The PDK used here is ASAP7 with modified .lib files: the timing, capacitance and power values were changed, while the .lef, .gds and wire RC files are unchanged. All results below are for the modified .lib, and differ from what the original PDK gives.

===== src/rtl/cache_ctrl.sv =====
// cache_ctrl: direct-mapped, write-through, no-write-allocate cache controller.
// 256 lines x 4 bytes. Valid bits and tags live here; line data lives in an
// external byte-wide data RAM that returns read data on the falling edge of
// the cycle it is enabled.
module cache_ctrl #(
  parameter int TAG_W = 6
) (
  input  logic        clk,
  input  logic        rst_n,
  input  logic        cpu_req,
  input  logic        cpu_rw,
  input  logic [15:0] cpu_addr,
  input  logic [7:0]  cpu_wdata,
  output logic [7:0]  cpu_rdata,
  output logic        cpu_ready,
  output logic        mem_req,
  output logic        mem_we,
  output logic [15:0] mem_addr,
  output logic [7:0]  mem_wdata,
  input  logic [31:0] mem_rdata,
  input  logic        mem_ack,
  output logic        ram_en,
  output logic        ram_rw,
  output logic [7:0]  ram_index,
  output logic [1:0]  ram_byte,
  output logic [7:0]  ram_wdata,
  input  logic [7:0]  ram_rdata
);

  typedef enum logic [2:0] {
    ST_IDLE   = 3'd0,
    ST_LOOKUP = 3'd1,
    ST_FILL   = 3'd2,
    ST_WLINE  = 3'd3,
    ST_WMEM   = 3'd4,
    ST_RESP   = 3'd5
  } state_t;

  state_t r_state;
  state_t w_next;

  // Request latched at acceptance; everything after IDLE works from these.
  logic [15:0]      r_addr;
  logic             r_rw;
  logic [7:0]       r_wdata;

  // Directory: valid bits are reset, tags are not (a cleared valid bit is
  // enough to make every line miss).
  logic [255:0]     r_valid;
  logic [TAG_W-1:0] r_tag [256];

  // Fill line buffer, byte counter for the line write, and the read result.
  logic [31:0]      r_line;
  logic [1:0]       r_cnt;
  logic [7:0]       r_rdata;

  logic [TAG_W-1:0] w_tag;
  logic [7:0]       w_index;
  logic [1:0]       w_byte;
  logic             w_hit;
  logic             w_last_byte;

  assign w_tag       = TAG_W'(r_addr[15:10]);
  assign w_index     = r_addr[9:2];
  assign w_byte      = r_addr[1:0];
  assign w_hit       = r_valid[w_index] && (r_tag[w_index] == w_tag);
  assign w_last_byte = (r_cnt == 2'd3);
  assign cpu_rdata   = r_rdata;

  // State register; reset aborts whatever operation is in flight.
  always_ff @(posedge clk or negedge rst_n) begin
    if (!rst_n) begin
      r_state <= ST_IDLE;
    end else begin
      r_state <= w_next;
    end
  end

  // Next-state and output decode; all outputs derive from registered state.
  always_comb begin
    w_next    = r_state;
    cpu_ready = 1'b0;
    mem_req   = 1'b0;
    mem_we    = 1'b0;
    mem_addr  = 16'h0000;
    mem_wdata = 8'h00;
    ram_en    = 1'b0;
    ram_rw    = 1'b0;
    ram_index = w_index;
    ram_byte  = w_byte;
    ram_wdata = r_wdata;
    case (r_state)
      ST_IDLE: begin
        if (cpu_req) begin
          w_next = ST_LOOKUP;
        end else begin
          w_next = ST_IDLE;
        end
      end
      ST_LOOKUP: begin
        if (r_rw) begin
          if (w_hit) begin
            // Read hit: RAM answers on this cycle's falling edge.
            ram_en = 1'b1;
            ram_rw = 1'b1;
            w_next = ST_RESP;
          end else begin
            w_next = ST_FILL;
          end
        end else begin
          if (w_hit) begin
            // Write hit updates only the addressed byte of the line.
            ram_en = 1'b1;
            ram_rw = 1'b0;
          end else begin
            // No write-allocate: a write miss never touches the RAM.
            ram_en = 1'b0;
          end
          w_next = ST_WMEM;
        end
      end
      ST_FILL: begin
        mem_req  = 1'b1;
        mem_we   = 1'b0;
        mem_addr = {r_addr[15:2], 2'b00};
        if (mem_ack) begin
          w_next = ST_WLINE;
        end else begin
          w_next = ST_FILL;
        end
      end
      ST_WLINE: begin
        ram_en    = 1'b1;
        ram_rw    = 1'b0;
        ram_byte  = r_cnt;
        ram_wdata = r_line[{r_cnt, 3'b000} +: 8];
        if (w_last_byte) begin
          w_next = ST_RESP;
        end else begin
          w_next = ST_WLINE;
        end
      end
      ST_WMEM: begin
        mem_req   = 1'b1;
        mem_we    = 1'b1;
        mem_addr  = r_addr;
        mem_wdata = r_wdata;
        if (mem_ack) begin
          w_next = ST_RESP;
        end else begin
          w_next = ST_WMEM;
        end
      end
      ST_RESP: begin
        cpu_ready = 1'b1;
        w_next    = ST_IDLE;
      end
      default: begin
        w_next = ST_IDLE;
      end
    endcase
  end

  // Datapath: request latch, line buffer, byte counter, valid bits, read data.
  always_ff @(posedge clk or negedge rst_n) begin
    if (!rst_n) begin
      r_addr  <= 16'h0000;
      r_rw    <= 1'b0;
      r_wdata <= 8'h00;
      r_valid <= 256'd0;
      r_line  <= 32'h0000_0000;
      r_cnt   <= 2'd0;
      r_rdata <= 8'h00;
    end else begin
      case (r_state)
        ST_IDLE: begin
          if (cpu_req) begin
            r_addr  <= cpu_addr;
            r_rw    <= cpu_rw;
            r_wdata <= cpu_wdata;
          end
        end
        ST_LOOKUP: begin
          r_cnt <= 2'd0;
          if (r_rw && w_hit) begin
            r_rdata <= ram_rdata;
          end
        end
        ST_FILL: begin
          if (mem_ack) begin
            r_line <= mem_rdata;
          end
        end
        ST_WLINE: begin
          r_cnt <= r_cnt + 2'd1;
          if (w_last_byte) begin
            // Line becomes valid only once all four bytes are in the RAM.
            r_valid[w_index] <= 1'b1;
            r_rdata          <= r_line[{w_byte, 3'b000} +: 8];
          end
        end
        default: begin
        end
      endcase
    end
  end

  // Tag store: written together with the valid bit at the end of a line fill.
  always_ff @(posedge clk) begin
    if ((r_state == ST_WLINE) && w_last_byte) begin
      r_tag[w_index] <= w_tag;
    end
  end

endmodule


===== config.mk =====
export PLATFORM = asap7
export DESIGN_NAME = cache_ctrl
export DESIGN_NICKNAME = d
export VERILOG_FILES = /design/src/rtl/cache_ctrl.sv
export SDC_FILE = /design/constraint.sdc
export NUM_CORES = 2
export LEC_CHECK = 0
export BUFFER_PORTS_ARGS = -buffer_cell BUFx2_ASAP7_75t_R
export CAP_MARGIN = 10
export CORE_UTILIZATION = 60
export CORNER = TC
export CTS_BUF_LIST = BUFx4_ASAP7_75t_R
export CTS_CLUSTER_DIAMETER = 40
export DETAILED_ROUTE_END_ITERATION = 7
export GPL_ROUTABILITY_DRIVEN = 0
export PLACE_DENSITY = 0.79
export SYNTH_ARGS = -nofsm -noshare
export SYNTH_HDL_FRONTEND = slang
export SYNTH_SLANG_ARGS = --single-unit
export TC_NLDM_LIB_FILES = /design/modified/asap7sc7p5t_AO_RVT_TT_nldm_211120.lib /design/modified/asap7sc7p5t_INVBUF_RVT_TT_nldm_220122.lib /design/modified/asap7sc7p5t_OA_RVT_TT_nldm_211120.lib /design/modified/asap7sc7p5t_SIMPLE_RVT_TT_nldm_211120.lib /design/modified/asap7sc7p5t_SEQ_RVT_TT_nldm_220123.lib

===== constraint.sdc =====
# times in ps, capacitances in fF
create_clock -name clk -period 2280 [get_ports clk]
set_input_delay 456 -clock clk [delete_from_list [all_inputs] [get_ports clk]]
set_output_delay 456 -clock clk [all_outputs]
set_load 1 [all_outputs]

===== asap7_excerpts/config.mk =====
# From asap7/config.mk (excerpt)
# The design's config.mk overrides what is set with ?=.
export DONT_USE_CELLS          = *x1p*_ASAP7* *xp*_ASAP7*
export DONT_USE_CELLS          += SDF* ICG*
export PLACE_DENSITY ?= 0.60
export MIN_ROUTING_LAYER       ?= M2
export MIN_CLK_ROUTING_LAYER   ?= M4
export MAX_ROUTING_LAYER       ?= M7

===== asap7_excerpts/tech.lef =====
# From asap7/lef/asap7_tech_1x_201209.lef (excerpt)
LAYER M2
  TYPE ROUTING ;
  DIRECTION HORIZONTAL ;
  WIDTH 0.018 ;
  PITCH 0.045 0.036 ;
END M2
LAYER M3
  TYPE ROUTING ;
  DIRECTION VERTICAL ;
  PITCH 0.036 ;
  WIDTH 0.018 ;
END M3
LAYER M4
  TYPE ROUTING ;
  DIRECTION HORIZONTAL ;
  PITCH 0.048 ;
  WIDTH 0.024 ;
END M4
LAYER M5
  TYPE ROUTING ;
  DIRECTION VERTICAL ;
  PITCH 0.048 ;
  WIDTH 0.024 ;
END M5
LAYER M6
  TYPE ROUTING ;
  DIRECTION HORIZONTAL ;
  PITCH 0.064 ;
  WIDTH 0.032 ;
END M6
LAYER M7
  TYPE ROUTING ;
  DIRECTION VERTICAL ;
  PITCH 0.064 ;
  WIDTH 0.032 ;
  TYPE ROUTING ;
  DIRECTION VERTICAL ;
END M7
# From asap7/lef/asap7sc7p5t_28_R_1x_220121a.lef (excerpt)
SITE asap7sc7p5t
  CLASS CORE ;
  SIZE 0.054 BY 0.270 ;
END asap7sc7p5t

===== asap7_excerpts/setRC.tcl =====
# From asap7/setRC.tcl (excerpt)
# Resistance in kohm and capacitance in fF, per um of wire. Final timing uses extracted values instead.
set_layer_rc -layer M2 -resistance 4.62311E-02 -capacitance 1.84542E-01
set_layer_rc -layer M3 -resistance 3.63251E-02 -capacitance 1.53955E-01
set_layer_rc -layer M4 -resistance 2.03083E-02 -capacitance 1.89434E-01
set_layer_rc -layer M5 -resistance 1.93005E-02 -capacitance 1.71593E-01
set_layer_rc -layer M6 -resistance 1.18619E-02 -capacitance 1.76146E-01
set_layer_rc -layer M7 -resistance 1.25311E-02 -capacitance 1.47030E-01
set_wire_rc -signal -resistance 3.23151E-02 -capacitance 1.73323E-01
set_wire_rc -clock -resistance 5.13971E-02 -capacitance 1.44549E-01

===== asap7_excerpts/modified/cells.lib =====
/* modified .lib (not the original values) */
/* An excerpt, not the whole library; the values are the modified ones that the flow read. Cells:
   for some kinds of gate, the type with the most total area after synthesis. It also covers part of
   the worst setup path after synthesis. Some of that path's arcs have their delay table, with only
   the index points near the path's slews and loads. Of an arc's conditions, only those that set its
   delay on the path are kept. The other tables are samples, cut to their first index points. All
   files have the units and conditions of the first. Other cells, attributes and tables are omitted.
   */
/* /design/modified/asap7sc7p5t_AO_RVT_TT_nldm_211120.lib (modified) */
library (asap7sc7p5t_AO_RVT_TT_nldm_211120) {
  delay_model : table_lookup;
  capacitive_load_unit (1,ff);
  leakage_power_unit : "1pW";
  time_unit : "1ps";
  voltage_unit : "1V";
  nom_voltage : 0.7;
  lu_table_template (delay_template_7x7_x1) {
    variable_1 : input_net_transition;
    variable_2 : total_output_net_capacitance;
  }
  cell (AO21x1_ASAP7_75t_R) {
    area : 0.08748;
    leakage_power () {
      value : 87.3598;
    }
    pin (Y) {
      direction : output;
      function : "(A1 * A2) + (B)";
    }
    pin (A1) {
      direction : input;
      capacitance : 0.505983;
    }
    pin (A2) {
      direction : input;
      capacitance : 0.518718;
    }
    pin (B) {
      direction : input;
      capacitance : 0.519371;
    }
  }
  cell (AO32x1_ASAP7_75t_R) {
    area : 0.11664;
    pin (Y) {
      direction : output;
      function : "(A1 * A2 * A3) + (B1 * B2)";
      timing () {
        related_pin : "A3";
        timing_sense : positive_unate;
        timing_type : combinational;
        when : "(A1 * A2 * B1 * !B2)";
        cell_fall (delay_template_7x7_x1) {
          index_1 ("5, 10, 20");
          index_2 ("0.72, 1.44, 2.88");
          values ( \
            "36.7125, 40.957, 47.9408", \
            "38.4427, 42.6719, 49.7226", \
            "41.7218, 45.9615, 53.0364" \
          );
        }
      }
    }
    pin (A1) {
      direction : input;
      capacitance : 0.457183;
    }
    pin (A2) {
      direction : input;
      capacitance : 0.379354;
    }
    pin (A3) {
      direction : input;
      capacitance : 0.423448;
    }
    pin (B1) {
      direction : input;
      capacitance : 0.403176;
    }
    pin (B2) {
      direction : input;
      capacitance : 0.365031;
    }
  }
}
/* /design/modified/asap7sc7p5t_INVBUF_RVT_TT_nldm_220122.lib (modified) */
library (asap7sc7p5t_INVBUF_RVT_TT_nldm_211120) {
  lu_table_template (delay_template_7x7_x1) {
    variable_1 : input_net_transition;
    variable_2 : total_output_net_capacitance;
  }
  cell (BUFx2_ASAP7_75t_R) {
    area : 0.0729;
    leakage_power () {
      value : 80.4913;
    }
    pin (Y) {
      direction : output;
      function : "A";
    }
    pin (A) {
      direction : input;
      capacitance : 0.411395;
    }
  }
  cell (BUFx4f_ASAP7_75t_R) {
    area : 0.11664;
    pin (Y) {
      direction : output;
      function : "A";
      timing () {
        related_pin : "A";
        timing_sense : positive_unate;
        timing_type : combinational;
        cell_rise (delay_template_7x7_x1) {
          index_1 ("10, 20");
          index_2 ("2.88, 5.76");
          values ( \
            "35.1928, 41.6454", \
            "41.6064, 47.9809" \
          );
        }
      }
    }
    pin (A) {
      direction : input;
      capacitance : 0.773226;
    }
  }
  cell (INVx1_ASAP7_75t_R) {
    area : 0.04374;
    leakage_power () {
      value : 28.1373;
    }
    pin (Y) {
      direction : output;
      function : "!A";
      timing () {
        related_pin : "A";
        timing_sense : negative_unate;
        timing_type : combinational;
        cell_rise (delay_template_7x7_x1) {
          index_1 ("40, 80");
          index_2 ("0.72, 1.44, 2.88");
          values ( \
            "28.5556, 37.6715, 51.3897", \
            "38.3725, 51.1844, 70.5081" \
          );
        }
      }
    }
    pin (A) {
      direction : input;
      capacitance : 0.495942;
    }
  }
}
/* /design/modified/asap7sc7p5t_OA_RVT_TT_nldm_211120.lib (modified) */
library (asap7sc7p5t_OA_RVT_TT_nldm_211120) {
  lu_table_template (delay_template_7x7_x1) {
    variable_1 : input_net_transition;
    variable_2 : total_output_net_capacitance;
  }
  power_lut_template (power_template_7x7_x1) {
    variable_1 : input_transition_time;
    variable_2 : total_output_net_capacitance;
  }
  cell (OA211x2_ASAP7_75t_R) {
    area : 0.11664;
    pin (Y) {
      direction : output;
      function : "(A1 * B * C) + (A2 * B * C)";
      timing () {
        related_pin : "A2";
        timing_sense : positive_unate;
        timing_type : combinational;
        cell_fall (delay_template_7x7_x1) {
          index_1 ("20, 40, 80, 160");
          index_2 ("1.44, 2.88");
          values ( \
            "68.7235, 76.3156", \
            "81.5117, 89.0097", \
            "102.325, 110.207", \
            "131.533, 140.06" \
          );
        }
      }
    }
    pin (A1) {
      direction : input;
      capacitance : 0.536901;
    }
    pin (A2) {
      direction : input;
      capacitance : 0.568599;
    }
    pin (B) {
      direction : input;
      capacitance : 0.433193;
    }
    pin (C) {
      direction : input;
      capacitance : 0.444899;
    }
  }
  cell (OA21x2_ASAP7_75t_R) {
    area : 0.10206;
    leakage_power () {
      value : 99.5803;
    }
    pin (Y) {
      direction : output;
      function : "(A1 * B) + (A2 * B)";
      internal_power () {
        related_pin : "B";
        when : "(!A1 * A2)";
        rise_power (power_template_7x7_x1) {
          index_1 ("5, 10, 20");
          index_2 ("1.44, 2.88");
          values ( \
            "0.156185, 0.163733", \
            "0.152855, 0.160175", \
            "0.149093, 0.152481" \
          );
        }
      }
    }
    pin (A1) {
      direction : input;
      capacitance : 0.610152;
    }
    pin (A2) {
      direction : input;
      capacitance : 0.64338;
    }
    pin (B) {
      direction : input;
      capacitance : 0.629919;
    }
  }
}
/* /design/modified/asap7sc7p5t_SIMPLE_RVT_TT_nldm_211120.lib (modified) */
library (asap7sc7p5t_SIMPLE_RVT_TT_nldm_211120) {
  lu_table_template (delay_template_7x7_x1) {
    variable_1 : input_net_transition;
    variable_2 : total_output_net_capacitance;
  }
  power_lut_template (power_template_7x7_x1) {
    variable_1 : input_transition_time;
    variable_2 : total_output_net_capacitance;
  }
  cell (AND3x1_ASAP7_75t_R) {
    area : 0.08748;
    leakage_power () {
      value : 78.5928;
    }
    pin (Y) {
      direction : output;
      function : "(A * B * C)";
    }
    pin (A) {
      direction : input;
      capacitance : 0.465906;
    }
    pin (B) {
      direction : input;
      capacitance : 0.436882;
    }
    pin (C) {
      direction : input;
      capacitance : 0.436309;
    }
  }
  cell (AND4x1_ASAP7_75t_R) {
    area : 0.10206;
    pin (Y) {
      direction : output;
      function : "(A * B * C * D)";
      timing () {
        related_pin : "C";
        timing_sense : positive_unate;
        timing_type : combinational;
        cell_rise (delay_template_7x7_x1) {
          index_1 ("5, 10, 20");
          index_2 ("0.72, 1.44, 2.88");
          values ( \
            "36.6946, 41.9383, 50.7304", \
            "37.9877, 43.2156, 52.012", \
            "40.2859, 45.5106, 54.2983" \
          );
        }
      }
    }
    pin (A) {
      direction : input;
      capacitance : 0.46975;
    }
    pin (B) {
      direction : input;
      capacitance : 0.436492;
    }
    pin (C) {
      direction : input;
      capacitance : 0.43395;
    }
    pin (D) {
      direction : input;
      capacitance : 0.448545;
    }
  }
  cell (NAND2x1_ASAP7_75t_R) {
    area : 0.08748;
    leakage_power () {
      value : 75.7255;
    }
    pin (Y) {
      direction : output;
      function : "(!A) + (!B)";
      internal_power () {
        related_pin : "B";
        rise_power (power_template_7x7_x1) {
          index_1 ("5, 10");
          index_2 ("0.72, 1.44, 2.88");
          values ( \
            "0.106642, 0.110884, 0.11432", \
            "0.102447, 0.105771, 0.109615" \
          );
        }
      }
    }
    pin (A) {
      direction : input;
      capacitance : 0.990183;
    }
    pin (B) {
      direction : input;
      capacitance : 0.990331;
    }
  }
  cell (NAND2x2_ASAP7_75t_R) {
    area : 0.1458;
    pin (Y) {
      direction : output;
      function : "(!A) + (!B)";
      timing () {
        related_pin : "A";
        timing_sense : negative_unate;
        timing_type : combinational;
        cell_fall (delay_template_7x7_x1) {
          index_1 ("20, 40");
          index_2 ("2.88, 5.76");
          values ( \
            "25.0259, 33.6526", \
            "31.0696, 41.2115" \
          );
        }
      }
    }
    pin (A) {
      direction : input;
      capacitance : 1.92205;
    }
    pin (B) {
      direction : input;
      capacitance : 2.03952;
    }
  }
  cell (NOR2x1_ASAP7_75t_R) {
    area : 0.08748;
    leakage_power () {
      value : 42.6727;
    }
    pin (Y) {
      direction : output;
      function : "(!A * !B)";
      timing () {
        related_pin : "A";
        timing_sense : negative_unate;
        timing_type : combinational;
        cell_rise (delay_template_7x7_x1) {
          index_1 ("5, 10");
          index_2 ("0.72, 1.44, 2.88");
          values ( \
            "11.3003, 14.7164, 21.4461", \
            "13.1311, 16.5741, 23.3388" \
          );
        }
      }
    }
    pin (A) {
      direction : input;
      capacitance : 0.941278;
    }
    pin (B) {
      direction : input;
      capacitance : 0.956149;
    }
  }
  cell (OR2x2_ASAP7_75t_R) {
    area : 0.08748;
    leakage_power () {
      value : 73.5911;
    }
    pin (Y) {
      direction : output;
      function : "(A) + (B)";
      timing () {
        related_pin : "A";
        timing_sense : positive_unate;
        timing_type : combinational;
        cell_rise (delay_template_7x7_x1) {
          index_1 ("5, 10, 20");
          index_2 ("1.44, 2.88");
          values ( \
            "24.2971, 28.7275", \
            "26.6139, 31.0652", \
            "31.0359, 35.4298" \
          );
        }
      }
    }
    pin (A) {
      direction : input;
      capacitance : 0.425642;
    }
    pin (B) {
      direction : input;
      capacitance : 0.437442;
    }
  }
  cell (TIEHIx1_ASAP7_75t_R) {
    area : 0.04374;
    leakage_power () {
      value : 0.762845;
    }
    pin (H) {
      direction : output;
      function : "1";
    }
  }
  cell (XOR2x2_ASAP7_75t_R) {
    area : 0.16038;
    leakage_power () {
      value : 105.29;
    }
    pin (Y) {
      direction : output;
      function : "(A * !B) + (!A * B)";
      timing () {
        related_pin : "B";
        timing_sense : negative_unate;
        timing_type : combinational;
        when : "A";
        cell_rise (delay_template_7x7_x1) {
          index_1 ("5, 10, 20");
          index_2 ("1.44, 2.88, 5.76");
          values ( \
            "46.8497, 52.3077, 61.6896", \
            "49.3559, 54.8143, 64.1598", \
            "54.3447, 59.8025, 69.1757" \
          );
        }
      }
    }
    pin (A) {
      direction : input;
      capacitance : 0.727461;
    }
    pin (B) {
      direction : input;
      capacitance : 0.767904;
    }
  }
}
/* /design/modified/asap7sc7p5t_SEQ_RVT_TT_nldm_220123.lib (modified) */
library (asap7sc7p5t_SEQ_RVT_TT_nldm_220123) {
  lu_table_template (delay_template_7x7) {
    variable_1 : input_net_transition;
    variable_2 : total_output_net_capacitance;
  }
  power_lut_template (passive_power_template_7x1) {
    variable_1 : input_transition_time;
  }
  cell (DFFASRHQNx1_ASAP7_75t_R) {
    area : 0.37908;
    pin (QN) {
      direction : output;
      function : "IQN";
      timing () {
        related_pin : "CLK";
        timing_sense : non_unate;
        timing_type : rising_edge;
        cell_fall (delay_template_7x7) {
          index_1 ("5, 10");
          index_2 ("0.72, 1.44, 2.88");
          values ( \
            "56.5016, 62.7836, 72.5934", \
            "58.35, 64.6465, 74.461" \
          );
        }
      }
    }
    pin (CLK) {
      direction : input;
      capacitance : 0.467528;
    }
    pin (D) {
      direction : input;
      capacitance : 0.567296;
    }
    pin (RESETN) {
      direction : input;
      capacitance : 0.747188;
    }
    pin (SETN) {
      direction : input;
      capacitance : 1.09024;
    }
    ff (IQN,IQNN) {
      clear : "!SETN";
      clocked_on : "CLK";
      next_state : "!D";
      preset : "!RESETN";
    }
  }
  cell (DFFHQNx1_ASAP7_75t_R) {
    area : 0.2916;
    leakage_power () {
      value : 110.274;
    }
    pin (QN) {
      direction : output;
      function : "IQN";
    }
    pin (CLK) {
      direction : input;
      capacitance : 0.479483;
      internal_power () {
        when : "(!D * !QN)";
        fall_power (passive_power_template_7x1) {
          index_1 ("5, 10");
          values ( \
            "0.424639, 0.4221" \
          );
        }
      }
    }
    pin (D) {
      direction : input;
      capacitance : 0.56441;
    }
    ff (IQN,IQNN) {
      clocked_on : "CLK";
      next_state : "!D";
    }
  }
}

(results with the modified .lib)
== Word-level counts from Yosys, hierarchy flattened ==
Memory sizes are Yosys's and may differ from the RTL's.
Cells that the tools add are included.

* Add/subtract/negate cells: 1
* $lt $le $gt $ge: 2
* Eq/ne operators: 9
* Shift operators: 2
* Muxes and demuxes: 28
* Bitwise operators: 1
* Reductions and logical operators: 11

{| class="wikitable"
|+ Operator list
! cell !! count
|-
| $or A256 B256 Y256 || 1
|-
| $shiftx A32 B6 Y8 || 2
|-
| $mux W8 || 4
|-
| $pmux W16 S2 || 1
|-
| $pmux W8 S2 || 1
|-
| $pmux W3 S5 || 1
|-
| $mux W1 || 13
|-
| $lt A8 B9 Y1 const B || 1
|-
| $mux W3 || 3
|-
| $bmux W1 S8 || 1
|-
| $demux W1 S8 || 1
|-
| $ge A8 B1 Y1 const B || 1
|-
| $eq A3 B2 Y1 const B || 2
|-
| $eq A3 B3 Y1 const B || 2
|-
| $eq A6 B6 Y1 || 1
|-
| $reduce_and A2 Y1 || 3
|-
| $logic_and A1 B1 Y1 || 4
|-
| $ne A2 B2 Y1 const B || 2
|-
| $pmux W2 S2 || 1
|-
| $eq A3 B1 Y1 const B || 1
|-
| $logic_not A3 Y1 || 1
|-
| $reduce_and A3 Y1 || 1
|-
| $add A2 B1 Y2 const B || 1
|-
| $eq A2 B2 Y1 const B || 1
|-
| other kinds (4) || 4
|}

* Register bits: 326
* RAM bits: 1536
* Input bits: 69
* Word-level logic and storage cells: 63
* Memories kept: 1

{| class="wikitable"
|+ Memories
! memory !! words !! bits a word !! read ports !! clocked after Yosys merged registers in !! write ports !! RTL line !! RTL
|-
| r_tag || 256 || 6 || 1 || 0 || 1 || 50 || <nowiki>logic [TAG_W-1:0] r_tag [256];</nowiki>
|}

== Longest topological paths before layout ==
* Word-level depth: 6
* Depth in mapped cells: 18
* Mapped depth without buffers: 11

== Worst setup path before layout ==
Ideal clock, no wire load.

* Path type: reg-to-output
* Start: register r_addr[3]
* End: output port ram_rw
* Arrival: 787.3 ps
* Setup slack: 1036.7 ps
* Stages on the path, launching flop included: 16
* Path buffers: 6
* Path through: DFFASRHQNx1 -> BUFx6f -> BUFx12f -> BUFx12f -> BUFx6f -> BUFx2 -> OA211x2 -> OA33x2 -> AO21x1 -> AND2x2 -> AO32x1 -> XOR2x2 -> AND4x1 -> BUFx4f -> NAND2x2 -> INVx1

* Word-level cells in the longest chain between the ends: 6
* Elaborated cells between the ends (all ways): 8
* Those cells by class: eq/ne (1); mux (5); reduce/logical (1); memory (1)

{| class="wikitable"
|+ Ends and longest elaborated chain
! item !! RTL line !! RTL
|-
| start, declared || 43 || <nowiki>logic [15:0] r_addr;</nowiki>
|-
| start signal, assigned || 178 || <nowiki>r_addr <= cpu_addr;</nowiki>
|-
| $mem_v2 Z256 W6 or $bmux W1 S8 (tied branches) || - ||
|-
| $eq A6 B6 Y1 or $mux W1 (tied branches) || 66 || <nowiki>assign w_hit = r_valid[w_index] && (r_tag[w_index] == w_tag);</nowiki>
|-
| $logic_and A1 B1 Y1 (*) || 66 ||
|-
| $mux W1 (*) || 102 || <nowiki>if (w_hit) begin</nowiki>
|-
| $mux W1 (*) || 101 || <nowiki>if (r_rw) begin</nowiki>
|-
| $mux W1 (*) || 92 || <nowiki>case (r_state)</nowiki>
|-
| end, declared || 23 || <nowiki>output logic ram_rw,</nowiki>
|}

Mark *: on every way between the ends. The rest lies on a longest branch, timed or not. The select of a mux whose other input is x is not followed.

== Final worst setup path ==
Ends and elaborated chain as after synthesis.

== The excerpt's cells in the synthesized netlist ==
{| class="wikitable"
|+ Cells by type
! library cell !! count !! total area (µm²)
|-
| DFFHQNx1 || 1536 || 447.898
|-
| NAND2x1 || 1805 || 157.901
|-
| DFFASRHQNx1 || 326 || 123.580
|-
| OA21x2 || 1068 || 109.000
|-
| OA211x2 || 789 || 92.029
|-
| AO21x1 || 767 || 67.097
|-
| BUFx2 || 848 || 61.819
|-
| AND3x1 || 549 || 48.027
|-
| INVx1 || 838 || 36.654
|-
| OR2x2 || 120 || 10.498
|-
| NOR2x1 || 115 || 10.060
|-
| AND4x1 || 22 || 2.245
|-
| BUFx4f || 13 || 1.516
|-
| AO32x1 || 9 || 1.050
|-
| XOR2x2 || 1 || 0.160
|-
| NAND2x2 || 1 || 0.146
|-
| TIEHIx1 || 1 || 0.044
|-
| types not in the excerpt (24) || 1119 || 133.699
|-
| all cells || 9927 || 1303.423
|}

== Slew, load and delay along the worst setup path after synthesis ==
Ideal clock, no wire load.

* Path type: reg-to-output
* Launch clock arrival: 0.0 ps

{| class="wikitable"
|+ Arc by arc
! library cell !! pins !! edges !! input transition (ps) !! fanout !! load capacitance (fF) !! arc delay (ps) !! arrival at the output (ps)
|-
| DFFASRHQNx1 || CLK -> QN || rise -> fall || 0.0 || 1 || 0.93 || 56.4 || 56.4
|-
| BUFx6f || A -> Y || fall -> fall || 24.9 || 10 || 9.98 || 53.9 || 110.3
|-
| BUFx12f || A -> Y || fall -> fall || 31.6 || 10 || 18.55 || 58.1 || 168.4
|-
| BUFx12f || A -> Y || fall -> fall || 33.4 || 10 || 8.00 || 51.5 || 219.9
|-
| BUFx6f || A -> Y || fall -> fall || 20.9 || 10 || 8.80 || 49.9 || 269.8
|-
| BUFx2 || A -> Y || fall -> fall || 28.7 || 10 || 6.01 || 68.6 || 338.4
|-
| OA211x2 || A2 -> Y || fall -> fall || 48.0 || 1 || 0.53 || 80.9 || 419.4
|-
| OA33x2 || A2 -> Y || fall -> fall || 24.0 || 1 || 0.52 || 80.9 || 500.3
|-
| AO21x1 || A2 -> Y || fall -> fall || 26.6 || 1 || 0.37 || 28.9 || 529.2
|-
| AND2x2 || A -> Y || fall -> fall || 10.4 || 1 || 0.42 || 24.7 || 553.9
|-
| AO32x1 || A3 -> Y || fall -> fall || 8.5 || 1 || 0.76 || 38.2 || 592.1
|-
| XOR2x2 || B -> Y || fall -> rise || 15.6 || 1 || 0.43 || 48.4 || 640.4
|-
| AND4x1 || C -> Y || rise -> rise || 12.6 || 1 || 0.77 || 39.0 || 679.4
|-
| BUFx4f || A -> Y || rise -> rise || 19.0 || 6 || 4.97 || 45.6 || 725.0
|-
| NAND2x2 || A -> Y || rise -> fall || 29.4 || 9 || 3.37 || 29.5 || 754.5
|-
| INVx1 || A -> Y || fall -> rise || 42.7 || 1 || 1.00 || 32.9 || 787.3
|}

* Arrival: 787.3 ps
* Data required time: 1824.0 ps
* Setup slack: 1036.7 ps

(results with the modified .lib)
==> impl_metrics.tcl <==
set metrics [dict create \
    setup.worst_path.start_class "register" \
    die_w_um 48.6 \
    ys_ff_latch 1862 \
    grt_use_total_pct 15.2 \
    syn-mean-instance-area_um2 0.131 \
    final.period_utilization_pct 94.6 \
    crit_path_max_fanout 60 \
    dieArea_um2 2360 \
    final_nets 10049 \
    viasPerCell 8.68 \
    start_util_pct 60.3 \
    clk_latency_ps 341 \
    setup_tns_ps 0 \
    n_antenna_cell 0 \
    root_buffer "BUFx4" \
    rsz0062_at_grt "no" \
    cts_made_buffers 415 \
    synthArstFlopShare_pct 17.5 \
    ant_nets 0 \
    drcViolationCount 0 \
    clkSlewWorstSetupHoldPaths_ps 32 \
    totalWireLength_mm 31.1 \
    gr-total-overflow 0 \
    leakagePower_nw 759 \
    relSlewSlack_pct 1.13 \
    grt_max_degree 110 \
    final_common_cell "NAND2x1" \
    cts_hold_buf 0 \
    vias 92976 \
    ioPinCount 124 \
    p_total_mw 2.67 \
    hold_path_class "reg2reg" \
    peakVddDrop_mv 1.06 \
    tritoncts "done" \
    crit_type "reg2out" \
    final_cells 10715 \
    dpl.cell_count 9994 \
    max_cap_violations 0 \
    grt_first_pass_wirelength_mm 46.4 \
    cts_buffer_depth 4 \
    synth_area_um2 1300 \
    endpoint_kind "output port" \
    place_ws_ps 545 \
    cts_setup_buffers 0 \
    ys_warn_count 1 \
    setup_ws_ps 123 \
    place_hpwl_mm 19.1 \
    yosysSeqAreaShare_pct 43.8 \
    arrival_ps 1701 \
    die_y_um 48.6 \
    fin_hold_ws_ps 57.1 \
    p_per_area_nw_per_um2 1980 \
    synth_area_leaders "DFFHQNx1, NAND2x1, DFFASRHQNx1" \
    cp.required_ps 1824 \
    synthesis.instances 9927 \
    htree_levels 5 \
    post-route-util_pct 62.3 \
    mostFrequentLayoutCells "NAND2x1, DFFHQNx1, OA21x2" \
    synth_top_flop_cell "DFFHQNx1" \
    status "finished clean" \
    multi_input_area_um2 618 \
    placed_cell_area_um2 1290 \
    synth_top_area_share_pct 34.4 \
    final_max_slew_viol_count 0 \
    worstMarginPinSlew_ps 316 \
    syn_to_final_growth_pct 3.35 \
    clock-sinks 1862 \
    cts_resized 0 \
    core_um2 2160 \
    fmax_mhz 464 \
    regArea_um2 571 \
    first_iter_violations 2911 \
    drive_above_1_share_pct 29.7 \
    n_fill_cell 10624 \
    io_buffers 123 \
    first_pass_iters 8 \
    yosysTopAreaCell "DFFHQNx1" \
    fin_skew_ps 36.6 \
    fin_area_um2 1350 \
    period_minus_slack_ps 2157 \
    wl_per_cell_um 2.90 \
    synth_cell_type_count 41 \
    finalHoldViolCount 0 \
    first_global_vias 81903 \
    setup_viol 0 \
    rows 172 \
]
-- metal layers --
metal,track usage [%],up-vias,routed length [um]
M6,0,0,22
M7,0,-,0
M2,36.8,50825,10500
M5,2.92,8,827
M1,-,33635,-
M4,4.59,850,4860
M3,30.4,7658,14900
-- final timing paths --
kind,start,endpoint,slack (ps),cells after the start
setup / recovery,r_addr[3]$_DFFE_PN0P_,ram_rw,123,16
hold / removal,r_tag[215][0]$_DFFE_PP_,r_tag[215][0]$_DFFE_PP_,57,1
setup reg to reg,r_addr[3]$_DFFE_PN0P_,r_state[2]$_DFF_PN0_,922,15
hold reg to reg,r_tag[215][0]$_DFFE_PP_,r_tag[215][0]$_DFFE_PP_,57,1
max in group asynchronous,rst_n,r_line[1]$_DFFE_PN0P_,1541,5
min in group asynchronous,rst_n,r_valid[92]$_DFFE_PN0P_,143,1
-- cells by family (layout without fill, tap and decap cells) --
logic type | after synthesis | count (layout) | share of synthesized area, %
other | 1 | 326 | 0.00336
buffers and inverters | 1823 | 1855 | 8.72
XOR/XNOR | 1 | 1 | 0.0123
AO/OA/AOI/OAI | 3475 | 3475 | 28.8
flip-flops | 1862 | 1862 | 43.8
AND/OR/NAND/NOR | 2765 | 2765 | 18.6
-- final cells by class --
class,instances,area share (%)
Multi-Input combinational cell,6241,45.9
Sequential cell,1862,42.4
Clock buffer,463,3.51
Inverter,841,2.78
Timing Repair Buffer,293,2.51
Tie cell,326,1.06
Tap cell,431,0.933
Clock inverter,258,0.882
-- critical path, cell delays in order, from the launching register on --
cell         delay [ps]
DFFASRHQNx1         104
BUFx6f              108
BUFx6f              123
BUFx6f              123
BUFx6f              111
NAND2x1              78
OA211x2              76
OA33x2               64
AO21x1               27
AND2x2               31
AND4x1               59
OA22x2               65
AND5x1               54
AND4x1               86
NAND2x2              59
INVx1                35
BUFx2                52
-- sequential cells by signal, indices dropped and copies added, names as in the netlist --
signal / cells
r_rw: 1
r_valid: 256
r_state: 3
r_tag: 1536
r_wdata: 8
r_cnt: 2
r_line: 32
r_addr: 16
cpu_rdata: 8
-- cell usage after synthesis, types with 5 or more instances --
master	n
AND2x2	76
OAI21x1	108
OR4x1	25
OR3x1	46
AO31x2	8
BUFx6f	12
AND5x1	5
OA33x2	160
AO33x2	8
BUFx3	93
BUFx12f	12
DFFHQNx1	1536
OA211x2	789
NOR2x1	115
AO32x1	9
AND3x1	549
OR2x2	120
DFFASRHQNx1	326
BUFx4f	13
AO221x1	5
AO21x1	767
AOI21x1	518
BUFx2	848
NAND2x1	1805
AO222x2	24
AND4x1	22
OA21x2	1068
INVx1	838
-- where the power goes --
group,internal (mW),switching [mW],leakage [nW]
sequential,0.691,0.0330,180
clock,0.316,0.362,36.8
combinational,0.475,0.794,542
Power figures use the tool's default switching activity.
